<file path="src/rtl/alu_rr_arbiter.sv">
// ============================================================================
// alu_rr_arbiter: round-robin sharing of one registered ALU between two
// requesters, sequenced IDLE -> ISSUE -> RESULT with a one-cycle response.
// Revision: 1.0
// ============================================================================
`default_nettype none

module alu_rr_arbiter #(
  parameter int WIDTH = 8,
  parameter int CNT_W = 16
) (
  input  logic             clk,
  input  logic             rst_n,
  input  logic             req0_valid,
  output logic             req0_ready,
  input  logic [WIDTH-1:0] req0_a,
  input  logic [WIDTH-1:0] req0_b,
  input  logic [1:0]       req0_op,
  input  logic             req1_valid,
  output logic             req1_ready,
  input  logic [WIDTH-1:0] req1_a,
  input  logic [WIDTH-1:0] req1_b,
  input  logic [1:0]       req1_op,
  output logic             rsp0_valid,
  output logic             rsp1_valid,
  output logic [WIDTH-1:0] rsp_data,
  output logic [WIDTH-1:0] alu_a,
  output logic [WIDTH-1:0] alu_b,
  output logic [1:0]       alu_op,
  input  logic [WIDTH-1:0] alu_c,
  output logic             busy,
  output logic [CNT_W-1:0] done_cnt
);

  typedef enum logic [1:0] {
    IDLE   = 2'd0,
    ISSUE  = 2'd1,
    RESULT = 2'd2
  } state_t;

  state_t state;
  logic   owner;
  logic   last_grant;
  logic   pick0;
  logic   pick1;

  // Under contention the requester that did not win last time takes the grant.
  always_comb begin
    pick1      = req1_valid && (!req0_valid || !last_grant);
    pick0      = req0_valid && !pick1;
    req0_ready = (state == IDLE) && pick0;
    req1_ready = (state == IDLE) && pick1;
    busy       = (state != IDLE);
  end

  always_ff @(posedge clk or negedge rst_n) begin
    if (!rst_n) begin
      state      <= IDLE;
      alu_a      <= '0;
      alu_b      <= '0;
      alu_op     <= '0;
      rsp_data   <= '0;
      rsp0_valid <= 1'b0;
      rsp1_valid <= 1'b0;
      done_cnt   <= '0;
      owner      <= 1'b0;
      last_grant <= 1'b1;
    end else begin
      rsp0_valid <= 1'b0;
      rsp1_valid <= 1'b0;
      case (state)
        IDLE: begin
          if (req0_ready) begin
            alu_a      <= req0_a;
            alu_b      <= req0_b;
            alu_op     <= req0_op;
            owner      <= 1'b0;
            last_grant <= 1'b0;
            state      <= ISSUE;
          end else if (req1_ready) begin
            alu_a      <= req1_a;
            alu_b      <= req1_b;
            alu_op     <= req1_op;
            owner      <= 1'b1;
            last_grant <= 1'b1;
            state      <= ISSUE;
          end
        end
        ISSUE: begin
          state <= RESULT;
        end
        RESULT: begin
          rsp_data <= alu_c;
          if (owner) begin
            rsp1_valid <= 1'b1;
          end else begin
            rsp0_valid <= 1'b1;
          end
          done_cnt <= done_cnt + CNT_W'(1);
          state    <= IDLE;
        end
        default: begin
          state <= IDLE;
        end
      endcase
    end
  end

endmodule

`default_nettype wire

</file>
<file path="config.mk">
export PLATFORM = asap7
export DESIGN_NAME = alu_rr_arbiter
export DESIGN_NICKNAME = d
export VERILOG_FILES = /design/src/rtl/alu_rr_arbiter.sv
export SDC_FILE = /design/constraint.sdc
export NUM_CORES = 1
export LEC_CHECK = 0
export ABC_AREA = 1
export BUFFER_PORTS_ARGS = -buffer_cell BUFx2_ASAP7_75t_R
export CORE_MARGIN = 1.5
export CORE_UTILIZATION = 43
export CORNER = BC
export DETAILED_ROUTE_END_ITERATION = 12
export PLACE_DENSITY_LB_ADDON = 0.3
export RECOVER_POWER = 50
export SYNTH_ARGS = -nofsm -noshare
export SYNTH_HDL_FRONTEND = slang
export SYNTH_SLANG_ARGS = --single-unit
</file>
<file path="constraint.sdc">
# times in ps, capacitances in fF
create_clock -name clk -period 230 [get_ports clk]
set_input_delay 34.5 -clock clk [delete_from_list [all_inputs] [get_ports clk]]
set_output_delay 34.5 -clock clk [all_outputs]
set_load 2 [all_outputs]
</file>
==> results of run 1 <==
[power by group through the flow]
stage	Sequential, mW	Clock (mW)	Combinational (mW)
finish	0.522	0.157	0.862
global route	0.529	0.167	0.911
CTS	0.523	0.160	0.873
detailed placement	0.532	0	0.871
global placement	0.531	0	0.861
floorplan	0.526	0	0.675
[routing by layer]
metal / GRT usage / up-vias / part of all wire
M1: - / 1064 / -
M6: 0 / 0 / 0
M5: 0.0172 / 0 / 0.045
M4: 0.0466 / 41 / 0.16
M2: 0.123 / 1374 / 0.34
M3: 0.110 / 151 / 0.45
M7: 0 / - / 0
[tightest hold or removal path: stages]
cell and delay, ps:
BUFx2 11, OAI21x1 9, OAI21x1 6
[cell usage after synthesis]
cell,number
OAI21x1,37
BUFx4f,1
BUFx2,3
DFFASRHQNx1,48
BUFx12f,1
NOR2x2,3
INVx2,2
AND3x1,2
AND2x4,1
BUFx6f,2
NAND2x1,15
AND2x2,5
AOI21x1,2
TIEHIx1,1
NAND3x2,1
NAND3x1,3
XOR2x2,11
NAND2x2,12
INVx1,54
OA22x2,1
OA21x2,1
BUFx3,4
AO21x1,29
NOR2x1,28
[stage by stage]
stage,cells,power [mW],hold slack (ps),cell area (µm²)
final,488,1.54,4.03,50.3
after global routing,488,1.61,1.53,50.3
after CTS,482,1.55,1.62,49.9
after detailed placement,474,1.40,42.6,49.2
after global placement,474,1.39,42.2,49.2
after floorplan,314,1.20,8.71,40.6
[sequential cells by signal, summed over array words and instances (netlist names)]
register / flops
rsp_data: 8
alu_op: 2
alu_a: 8
rsp0_valid: 1
done_cnt: 16
alu_b: 8
owner: 1
rsp1_valid: 1
state: 2
last_grant: 1
[cell type report]
class,count,area [µm²]
Tap cell,68,1.98
Multi-Input combinational cell,151,16.6
Clock buffer,8,0.685
Fill cell,509,36.4
Tie cell,48,2.10
Inverter,56,2.48
Sequential cell,48,18.2
Timing Repair Buffer,109,8.30
[worst paths after layout]
path / startpoint / to / slack, ps / cells past startpoint
worst min-delay path: req0_b[0] / alu_b[0] / 4 / 3
worst max register to register: state[0] / alu_b[5] / 27 / 7
worst max-delay path: state[0] / req0_ready / 21 / 4
min in group asynchronous: rst_n / done_cnt[13] / 5 / 1
worst min register to register: owner / rsp0_valid / 40 / 1
max in group asynchronous: rst_n / alu_b[7] / 143 / 2
[layout by cell type, fill, tap and decap left out]
| cell | count |
|---|---|
| AND2x2 | 5 |
| AND2x4 | 1 |
| AND3x1 | 2 |
| AO21x1 | 29 |
| AOI21x1 | 2 |
| BUFx2 | 108 |
| BUFx3 | 4 |
| BUFx6f | 4 |
| BUFx8 | 1 |
| DFFASRHQNx1 | 48 |
| INVx1 | 54 |
| INVx2 | 2 |
| NAND2x1 | 15 |
| NAND2x2 | 12 |
| NAND3x1 | 3 |
| NAND3x2 | 1 |
| NOR2x1 | 28 |
| NOR2x2 | 3 |
| OA21x2 | 1 |
| OA22x2 | 1 |
| OAI21x1 | 37 |
| TIEHIx1 | 48 |
| XOR2x2 | 11 |
[timing repair]
item | 4_1_cts | 5_1_grt
hold buffers | 0 | 6
endpoints found under the hold margin | 0 | 6
resized for setup | 0 | 0
[logic make-up (layout without fill, tap and decap cells)]
group | Yosys count | after routing
compound gates | 70 | 70
xor+xnor | 11 | 11
buf+inv | 67 | 173
flops | 48 | 48
other cells | 1 | 48
simple gates | 70 | 70
==> impl_metrics.env, run 1 <==
export IMPL_drcViolationCount=0
export IMPL_synth_xor_area_frac=0.0458
export IMPL_drive_gt1_frac=0.367
export IMPL_finish_utilization=0.580
export IMPL_final_antenna_net_count=0
export IMPL_synthAdderAreaFrac=0
export IMPL_power_switching_uw=670
export IMPL_max_clock_path_buffers=2
export IMPL_pwr_share_seq=0.339
export IMPL_cts_setup_buffers=0
export IMPL_clk_latency_ps=41
export IMPL_finalClockSkew_ps=3.65
export IMPL_relSlewSlack=0.617
export IMPL_outcome="finished, final reports clean"
export IMPL_fin_nets=467
export IMPL_drt_iter0_markers=57
export IMPL_start_util=0.444
export IMPL_dpl_hpwl_um=614
export IMPL_grt_total_usage=0.0599
export IMPL_cp_data_arrival_time_ps=175
export IMPL_wl_m2_um=252
export IMPL_comb_power_share=0.560
export IMPL_switching_share=0.435
export IMPL_drtPass1Iterations=4
export IMPL_finalMaxSlewViolations=0
export IMPL_clock_sinks=48
export IMPL_overflow=0
export IMPL_num_antenna_cells=0
export IMPL_grt_setup_unrepaired="no"
export IMPL_die_width_um=12.5
export IMPL_ys_seq_area_frac=0.472
export IMPL_place_gp_congestion=0.516
export IMPL_peakVddDrop_v=0.00690
export IMPL_startpoint_type="flop"
export IMPL_ys_top_cells_by_area="DFFASRHQNx1 47%, OAI21x1 11%, AO21x1 6.6%, NOR2x1 6.4%, INVx1 6.1%"
export IMPL_critical_path_required_ps=196
export IMPL_yosysWarnings=1
export IMPL_fmax_mhz=4780
export IMPL_root_buffer="BUFx2"
export IMPL_pwr_share_clk=0.102
export IMPL_synth_avg_cell_area_um2=0.144
export IMPL_slowest_stage="DFFASRHQNx1"
export IMPL_io_pins=95
export IMPL_grt_pass1_vias=2544
export IMPL_wl_um=734
export IMPL_fp_dieArea_um2=155
export IMPL_ys_ff_latch=48
export IMPL_chipHeight_um=12.5
export IMPL_setup_violations=0
export IMPL_synth_comb_area_leader="simple AND/OR/NAND/NOR gates"
export IMPL_period_minus_slack_ps=209
export IMPL_hold_class="in -> reg"
export IMPL_viasPerCell=5.39
export IMPL_netlist_instances=267
export IMPL_syn2layout_area_growth_pct=30.6
export IMPL_synth_top_area_cell="DFFASRHQNx1"
export IMPL_io_buffers=94
export IMPL_p_int_uw=871
export IMPL_cellPowerDensity_nw_per_um2=30600
export IMPL_cp_cell_sequence="NAND2x2, NOR2x2, AND2x4, BUFx2"
export IMPL_wl_m4_um=117
export IMPL_worst_path_max_fanout=5
export IMPL_max_stage_delay_ps=62
export IMPL_synth_area_um2=38.5
export IMPL_p_leak_nw=22.5
export IMPL_wl_m3_um=330
export IMPL_worst_pin_slew_ps=123
export IMPL_synth_top_cell_area_share=0.472
export IMPL_cp_buffers_inverters=1
export IMPL_synth_simple_area_share=0.194
export IMPL_crit_type="reg -> out"
export IMPL_hold_viol=0
export IMPL_wl_per_cell_um=1.50
export IMPL_cp_top_family="flip-flops"
export IMPL_drv_cap=0
export IMPL_setup_tns_ps=0
export IMPL_grt_max_degree=36
export IMPL_fin_crit_sh=0.909
export IMPL_grt_pass1_wl_mm=1.20
export IMPL_fp_row_count=34
export IMPL_clkTransAtPathRegs_ps=30
export IMPL_htree_levels=2
export IMPL_core_um2=86.8
export IMPL_synth_compound_area_share=0.190
export IMPL_setup_ws_ps=20.9
export IMPL_cts_made_buffers=5
export IMPL_ys_types=24
export IMPL_pre_cts_slack_ps=34.1
export IMPL_cts_tree="built"
export IMPL_crit_path_end_kind="primary output"
export IMPL_vias=2630
Power figures use the tool's default switching activity.
==> inputs of run 2 (changes only) <==
--- a/config.mk
+++ b/config.mk
@@ -10,9 +10,11 @@
 export CORE_MARGIN = 1.5
 export CORE_UTILIZATION = 43
 export CORNER = BC
+export CTS_CLUSTER_SIZE = 8
 export DETAILED_ROUTE_END_ITERATION = 12
 export PLACE_DENSITY_LB_ADDON = 0.3
 export RECOVER_POWER = 50
 export SYNTH_ARGS = -nofsm -noshare
 export SYNTH_HDL_FRONTEND = slang
 export SYNTH_SLANG_ARGS = --single-unit
+export TNS_END_PERCENT = 50
==> constraint.sdc (replaced) <==
# times in ps, capacitances in fF
create_clock -name clk -period 250 [get_ports clk]
set_input_delay 37.5 -clock clk [delete_from_list [all_inputs] [get_ports clk]]
set_output_delay 37.5 -clock clk [all_outputs]
set_load 2 [all_outputs]
==> run 2 against run 1 <==
Final cell count is 1.2% lower. Sequential share of layout area is 0.51 points higher. Largest cell class unchanged. First-iteration DRC count is 56% lower. Combinational power is 11% lower. Routed wire length is 0.14% lower. Total power is 9.9% lower. Highest routed layer unchanged.
==> impl_metrics.env, run 2 (same netlist as run 1, synthesis figures left out) <==
export IMPL_outcome="finished, final reports clean"
export IMPL_startpoint_type="flop"
export IMPL_grt_max_degree=34
export IMPL_peakVddDrop_v=0.00725
export IMPL_final_antenna_net_count=0
export IMPL_slowest_stage="DFFASRHQNx1"
export IMPL_num_antenna_cells=0
export IMPL_grtUsagem2=0.132
export IMPL_grt_setup_unrepaired="no"
export IMPL_p_int_uw=765
export IMPL_syn2layout_area_growth_pct=28.8
export IMPL_comb_power_share=0.553
export IMPL_min_from="alu_c[7]"
export IMPL_cts_resized=0
export IMPL_drt_iter0_markers=25
export IMPL_place_gp_congestion=0.515
export IMPL_p_leak_nw=21.9
export IMPL_cp_common_cell="NOR2x1"
export IMPL_grt_pass1_wl_mm=1.18
export IMPL_chipHeight_um=12.5
export IMPL_relSlewSlack=0.650
export IMPL_clk_latency_ps=43
export IMPL_worstReg2RegStart="state[0]"
export IMPL_grt_pass1_vias=2540
export IMPL_hold_slack_ps=3.75
export IMPL_drtPass1Iterations=2
export IMPL_max_stage_delay_ps=63
export IMPL_pwr_share_seq=0.347
export IMPL_pwr_share_clk=0.100
export IMPL_hold_viol=0
export IMPL_wl_m3_um=298
export IMPL_dpl_hpwl_um=605
export IMPL_fin_nets=461
export IMPL_power_switching_uw=623
export IMPL_use_m3=0.0968
export IMPL_m4_usage=0.0422
export IMPL_largest_reg_flops=16
export IMPL_drcViolationCount=0
export IMPL_cp_data_arrival_time_ps=245
export IMPL_wl_m4_um=116
export IMPL_r2r_setup_slack_ps=35
export IMPL_setup_violations=0
export IMPL_critical_path_required_ps=280
export IMPL_stdcell_area_um2=49.6
export IMPL_wl_per_cell_um=1.52
export IMPL_io_pins=95
export IMPL_core_um2=86.8
export IMPL_fp_dieArea_um2=155
export IMPL_htree_levels=2
export IMPL_clock_sinks=48
export IMPL_wl_m2_um=276
export IMPL_worst_pin_slew_ps=112
export IMPL_r2r_end="done_cnt[10]"
export IMPL_clkTransAtPathRegs_ps=35
export IMPL_grt_total_usage=0.0590
export IMPL_die_width_um=12.5
export IMPL_worst_path_max_fanout=9
export IMPL_drv_cap=0
export IMPL_wl_um=733
export IMPL_setup_tns_ps=0
export IMPL_switching_share=0.449
export IMPL_hold_depth=2
export IMPL_finalClockSkew_ps=4.89
export IMPL_drive_gt1_frac=0.357
export IMPL_final_common_cell="BUFx2"
export IMPL_max_clock_path_buffers=2
export IMPL_finalMaxSlewViolations=0
export IMPL_vias=2606
export IMPL_cp_cell_sequence="INVx1, NOR2x1, NAND3x2, NOR2x1, NAND2x1, XOR2x2"
export IMPL_largest_register="done_cnt"
export IMPL_fmax_mhz=4650
export IMPL_root_buffer="BUFx2"
export IMPL_final_cell_mix="102 x BUFx2, 54 x INVx1, 48 x DFFASRHQNx1, 48 x TIEHIx1, 37 x OAI21x1"
export IMPL_fin_crit_sh=0.860
export IMPL_start_util=0.444
export IMPL_crit_path_end_kind="flop"
export IMPL_hold_class="in -> reg"
export IMPL_fp_row_count=34
export IMPL_gr_max_usage_layer="M2"
export IMPL_io_buffers=94
export IMPL_period_minus_slack_ps=215
export IMPL_viasPerCell=5.41
export IMPL_crit_type="reg -> reg"
export IMPL_r2r_cells=6
export IMPL_placed_cell_area_um2=48.9
export IMPL_cts_tree="built"
export IMPL_hold_path_end="rsp_data[7]"
export IMPL_cellPowerDensity_nw_per_um2=28000
export IMPL_cts_made_buffers=5
export IMPL_overflow=0
run 2: cell types whose count changed in the layout (fill, tap and decap cells not counted), sizes merged:
| cell | before | now |
|---|---|---|
| INV | 56 | 59 |
| BUF | 117 | 108 |
run 2: final cells by class:
type | instances | area, µm²
multi-input cells | 151 | 16.6
flip-flops and latches | 48 | 18.2
clock inverters | 3 | 0.262
fillers | 500 | 37.1
tie cells | 48 | 2.10
repair buffers | 103 | 7.65
inverters | 56 | 2.48
clock buffers | 5 | 0.365
well taps | 68 | 1.98
run 2: worst max path at each step:
stage | slack (ps) | startpoint | depth (start not counted) | end
final | 35 | state[0] | 6 | done_cnt[10]
after detailed placement | 41 | state[0] | 6 | done_cnt[10]
after floorplan | 70 | state[0] | 7 | alu_a[6]
after CTS | 34 | state[0] | 4 | req0_ready
after global routing | 27 | state[0] | 4 | req0_ready
after global placement | 43 | state[0] | 6 | done_cnt[10]
run 2: worst max-delay path: cells and delay by family, from the launching register on:
kind	cells	cell delay [ps]
AND/OR/NAND/NOR	4	98
buffers and inverters	1	14
flip-flops	1	63
XOR/XNOR	1	26
run 2: timing repair:
action | in CTS | in global routing
hold buffers | 0 | 2
hold endpoints to repair | 0 | 2
setup buffers | 0 | 0
run 2: power by group through the flow:
stage	logic (mW)	clock network (mW)	registers, mW
after CTS	0.778	0.141	0.482
after global placement	0.771	0	0.489
final	0.768	0.138	0.482
after detailed placement	0.776	0	0.491
after global routing	0.813	0.148	0.488
after floorplan	0.621	0	0.484
run 2: layer usage:
layer | share of wire | up-vias
M1 | - | 1052
M2 | 0.38 | 1363
M3 | 0.41 | 148
M4 | 0.16 | 43
M5 | 0.057 | 0
M6 | 0 | 0
M7 | 0 | -
run 2: through the flow:
step                instances   util  power [mW]  worst slack [ps]
global placement          472  0.563        1.26              43.2
detailed placement        472  0.563        1.27              41.1
finish                    482  0.572        1.39              34.9
CTS                       480  0.570        1.40              34.4
floorplan                 314      -        1.10              69.8
global route              482  0.572        1.45              26.8
==> inputs of run 3 (changes only) <==
--- a/config.mk
+++ b/config.mk
@@ -5,7 +5,7 @@
 export SDC_FILE = /design/constraint.sdc
 export NUM_CORES = 1
 export LEC_CHECK = 0
-export ABC_AREA = 1
+export ABC_AREA = 0
 export BUFFER_PORTS_ARGS = -buffer_cell BUFx2_ASAP7_75t_R
 export CORE_MARGIN = 1.5
 export CORE_UTILIZATION = 43
==> run 3 against run 2 <==
Synthesized cell count decreased by 14%. Worst setup slack got worse by 1.7 ps. Total power decreased by 7.5%. Die area decreased by 7.5%. Sequential cell count unchanged. Combinational power decreased by 14%.
==> impl_metrics.env, run 3 <==
export IMPL_outcome="finished, final reports clean"
export IMPL_root_buffer="BUFx2"
export IMPL_num_antenna_cells=0
export IMPL_crit_type="reg -> out"
export IMPL_setup_ws_ps=33.2
export IMPL_cts_tree="built"
export IMPL_viasPerCell=5.68
export IMPL_final_antenna_net_count=0
export IMPL_synth_avg_cell_area_um2=0.151
export IMPL_relSlewSlack=0.577
export IMPL_drv_cap=0
export IMPL_hold_class="in -> async"
export IMPL_synth_most_common_cell="DFFASRHQNx1"
export IMPL_fmax_mhz=4610
export IMPL_htree_levels=2
export IMPL_syn2layout_area_growth_pct=31.5
export IMPL_grt_pass1_wl_mm=1.20
export IMPL_drt_iter0_markers=52
export IMPL_ys_ff_latch=48
export IMPL_fp_row_count=32
export IMPL_wl_per_cell_um=1.65
export IMPL_fp_dieArea_um2=144
export IMPL_period_minus_slack_ps=217
export IMPL_grt_max_degree=39
export IMPL_top_layer="M5"
export IMPL_peakVddDrop_v=0.00546
export IMPL_vias=2497
export IMPL_synth_area_um2=34.8
export IMPL_hold_slack_ps=8.47
export IMPL_grt_setup_unrepaired="no"
export IMPL_stdcell_count=440
export IMPL_hold_viol=0
export IMPL_fillers=441
export IMPL_crit_path_end_kind="primary output"
export IMPL_startpoint_type="flop"
export IMPL_wl_m4_um=62
export IMPL_ys_seq_area_frac=0.523
export IMPL_worst_pin_slew_ps=135
export IMPL_start_util=0.449
export IMPL_io_pins=95
export IMPL_pre_cts_slack_ps=49.8
export IMPL_synth_common_cells="48 x DFFASRHQNx1, 47 x INVx1, 28 x AO21x1"
export IMPL_grt_total_usage=0.0622
export IMPL_finalMaxSlewViolations=0
export IMPL_cts_setup_buffers=0
export IMPL_placed_cell_area_um2=44.8
export IMPL_stdcell_area_um2=45.7
export IMPL_grt_pass1_vias=2419
export IMPL_ys_flop_type="DFFASRHQNx1"
export IMPL_ys_top_cells_by_area="DFFASRHQNx1 52%, OA22x2 7.5%, AO21x1 7.0%, INVx1 5.9%, AND2x2 5.0%"
export IMPL_wl_m2_um=279
export IMPL_final_common_cell="BUFx2"
export IMPL_clock_sinks=48
export IMPL_synth_top_area_cell="DFFASRHQNx1"
export IMPL_core_um2=77.4
export IMPL_chipHeight_um=12.0
export IMPL_finish_utilization=0.590
export IMPL_cts_made_buffers=5
export IMPL_synth_top_cell_area_share=0.523
export IMPL_wl_m3_um=337
export IMPL_synthArstFlopShare=1.00
export IMPL_hold_buffers=0
export IMPL_setup_violations=0
export IMPL_largest_reg_flops=16
export IMPL_p_leak_nw=21.0
export IMPL_overflow=0
export IMPL_final_cell_mix="103 x BUFx2, 48 x DFFASRHQNx1, 48 x TIEHIx1, 47 x INVx1, 28 x AO21x1"
export IMPL_yosysWarnings=1
export IMPL_clkTransAtPathRegs_ps=30
export IMPL_ys_types=24
export IMPL_place_inst=429
export IMPL_cellPowerDensity_nw_per_um2=28100
export IMPL_cp_data_arrival_time_ps=179
export IMPL_place_gp_congestion=0.525
export IMPL_clk_latency_ps=39
export IMPL_drcViolationCount=0
export IMPL_fin_crit_sh=0.867
export IMPL_setup_tns_ps=0
export IMPL_dpl_hpwl_um=565
export IMPL_wl_um=726
export IMPL_fin_nets=423
export IMPL_critical_path_required_ps=213
export IMPL_worst_path_max_fanout=19
export IMPL_drtPass1Iterations=4
export IMPL_drive_gt1_frac=0.431
export IMPL_finalClockSkew_ps=3.05
export IMPL_max_clock_path_buffers=2
export IMPL_die_width_um=12.0
export IMPL_finalPower_mw=1.28
export IMPL_cts_resized=0
export IMPL_io_buffers=94
export IMPL_netlist_instances=230
export IMPL_largest_register="done_cnt"
run 3: final timing paths:
path | from | end | slack (ps) | cells past startpoint
max reg2reg | state[1] | done_cnt[9] | 47 | 4
min | rst_n | done_cnt[11] | 8 | 1
max in group asynchronous | rst_n | done_cnt[9] | 164 | 2
min reg2reg | done_cnt[15] | done_cnt[15] | 42 | 2
min in group clk | alu_c[4] | rsp_data[4] | 16 | 3
max | state[0] | req0_ready | 33 | 4
run 3: power breakdown:
part           internal [mW]  total, mW  switching, mW
Sequential             0.423      0.484         0.0616
Combinational          0.335      0.659          0.324
Clock                 0.0553      0.141         0.0861
Total                  0.813       1.28          0.472
run 3: cell type report:
cell class                      count  area, µm²  area share
Clock buffer                        8      0.685      0.0150
Timing Repair Buffer              100       7.35       0.161
Sequential cell                    48       18.2       0.398
Inverter                           50       2.26      0.0494
Tie cell                           48       2.10      0.0459
Tap cell                           64       1.87      0.0408
Multi-Input combinational cell    122       13.3       0.290
run 3: worst max-delay path, cell delays in order (launching register included):
cell	delay, ps
DFFASRHQNx1	54
AND3x1	33
NAND2x2	13
INVx4	16
BUFx2	20
run 3: per-layer routing:
layer / GRT usage / vias to the layer above
M1: - / 974
M3: 0.120 / 149
M6: 0 / 0
M5: 0.0242 / 0
M4: 0.0289 / 59
M7: 0 / -
M2: 0.132 / 1315
run 3: cells by family after synthesis:
logic type / after synthesis / share of synthesized area
XOR/XNOR: 15 / 0.0721
buffers and inverters: 59 / 0.0939
other: 1 / 0.00126
AND/OR/NAND/NOR: 59 / 0.157
AO/OA/AOI/OAI: 48 / 0.152
flip-flops: 48 / 0.523
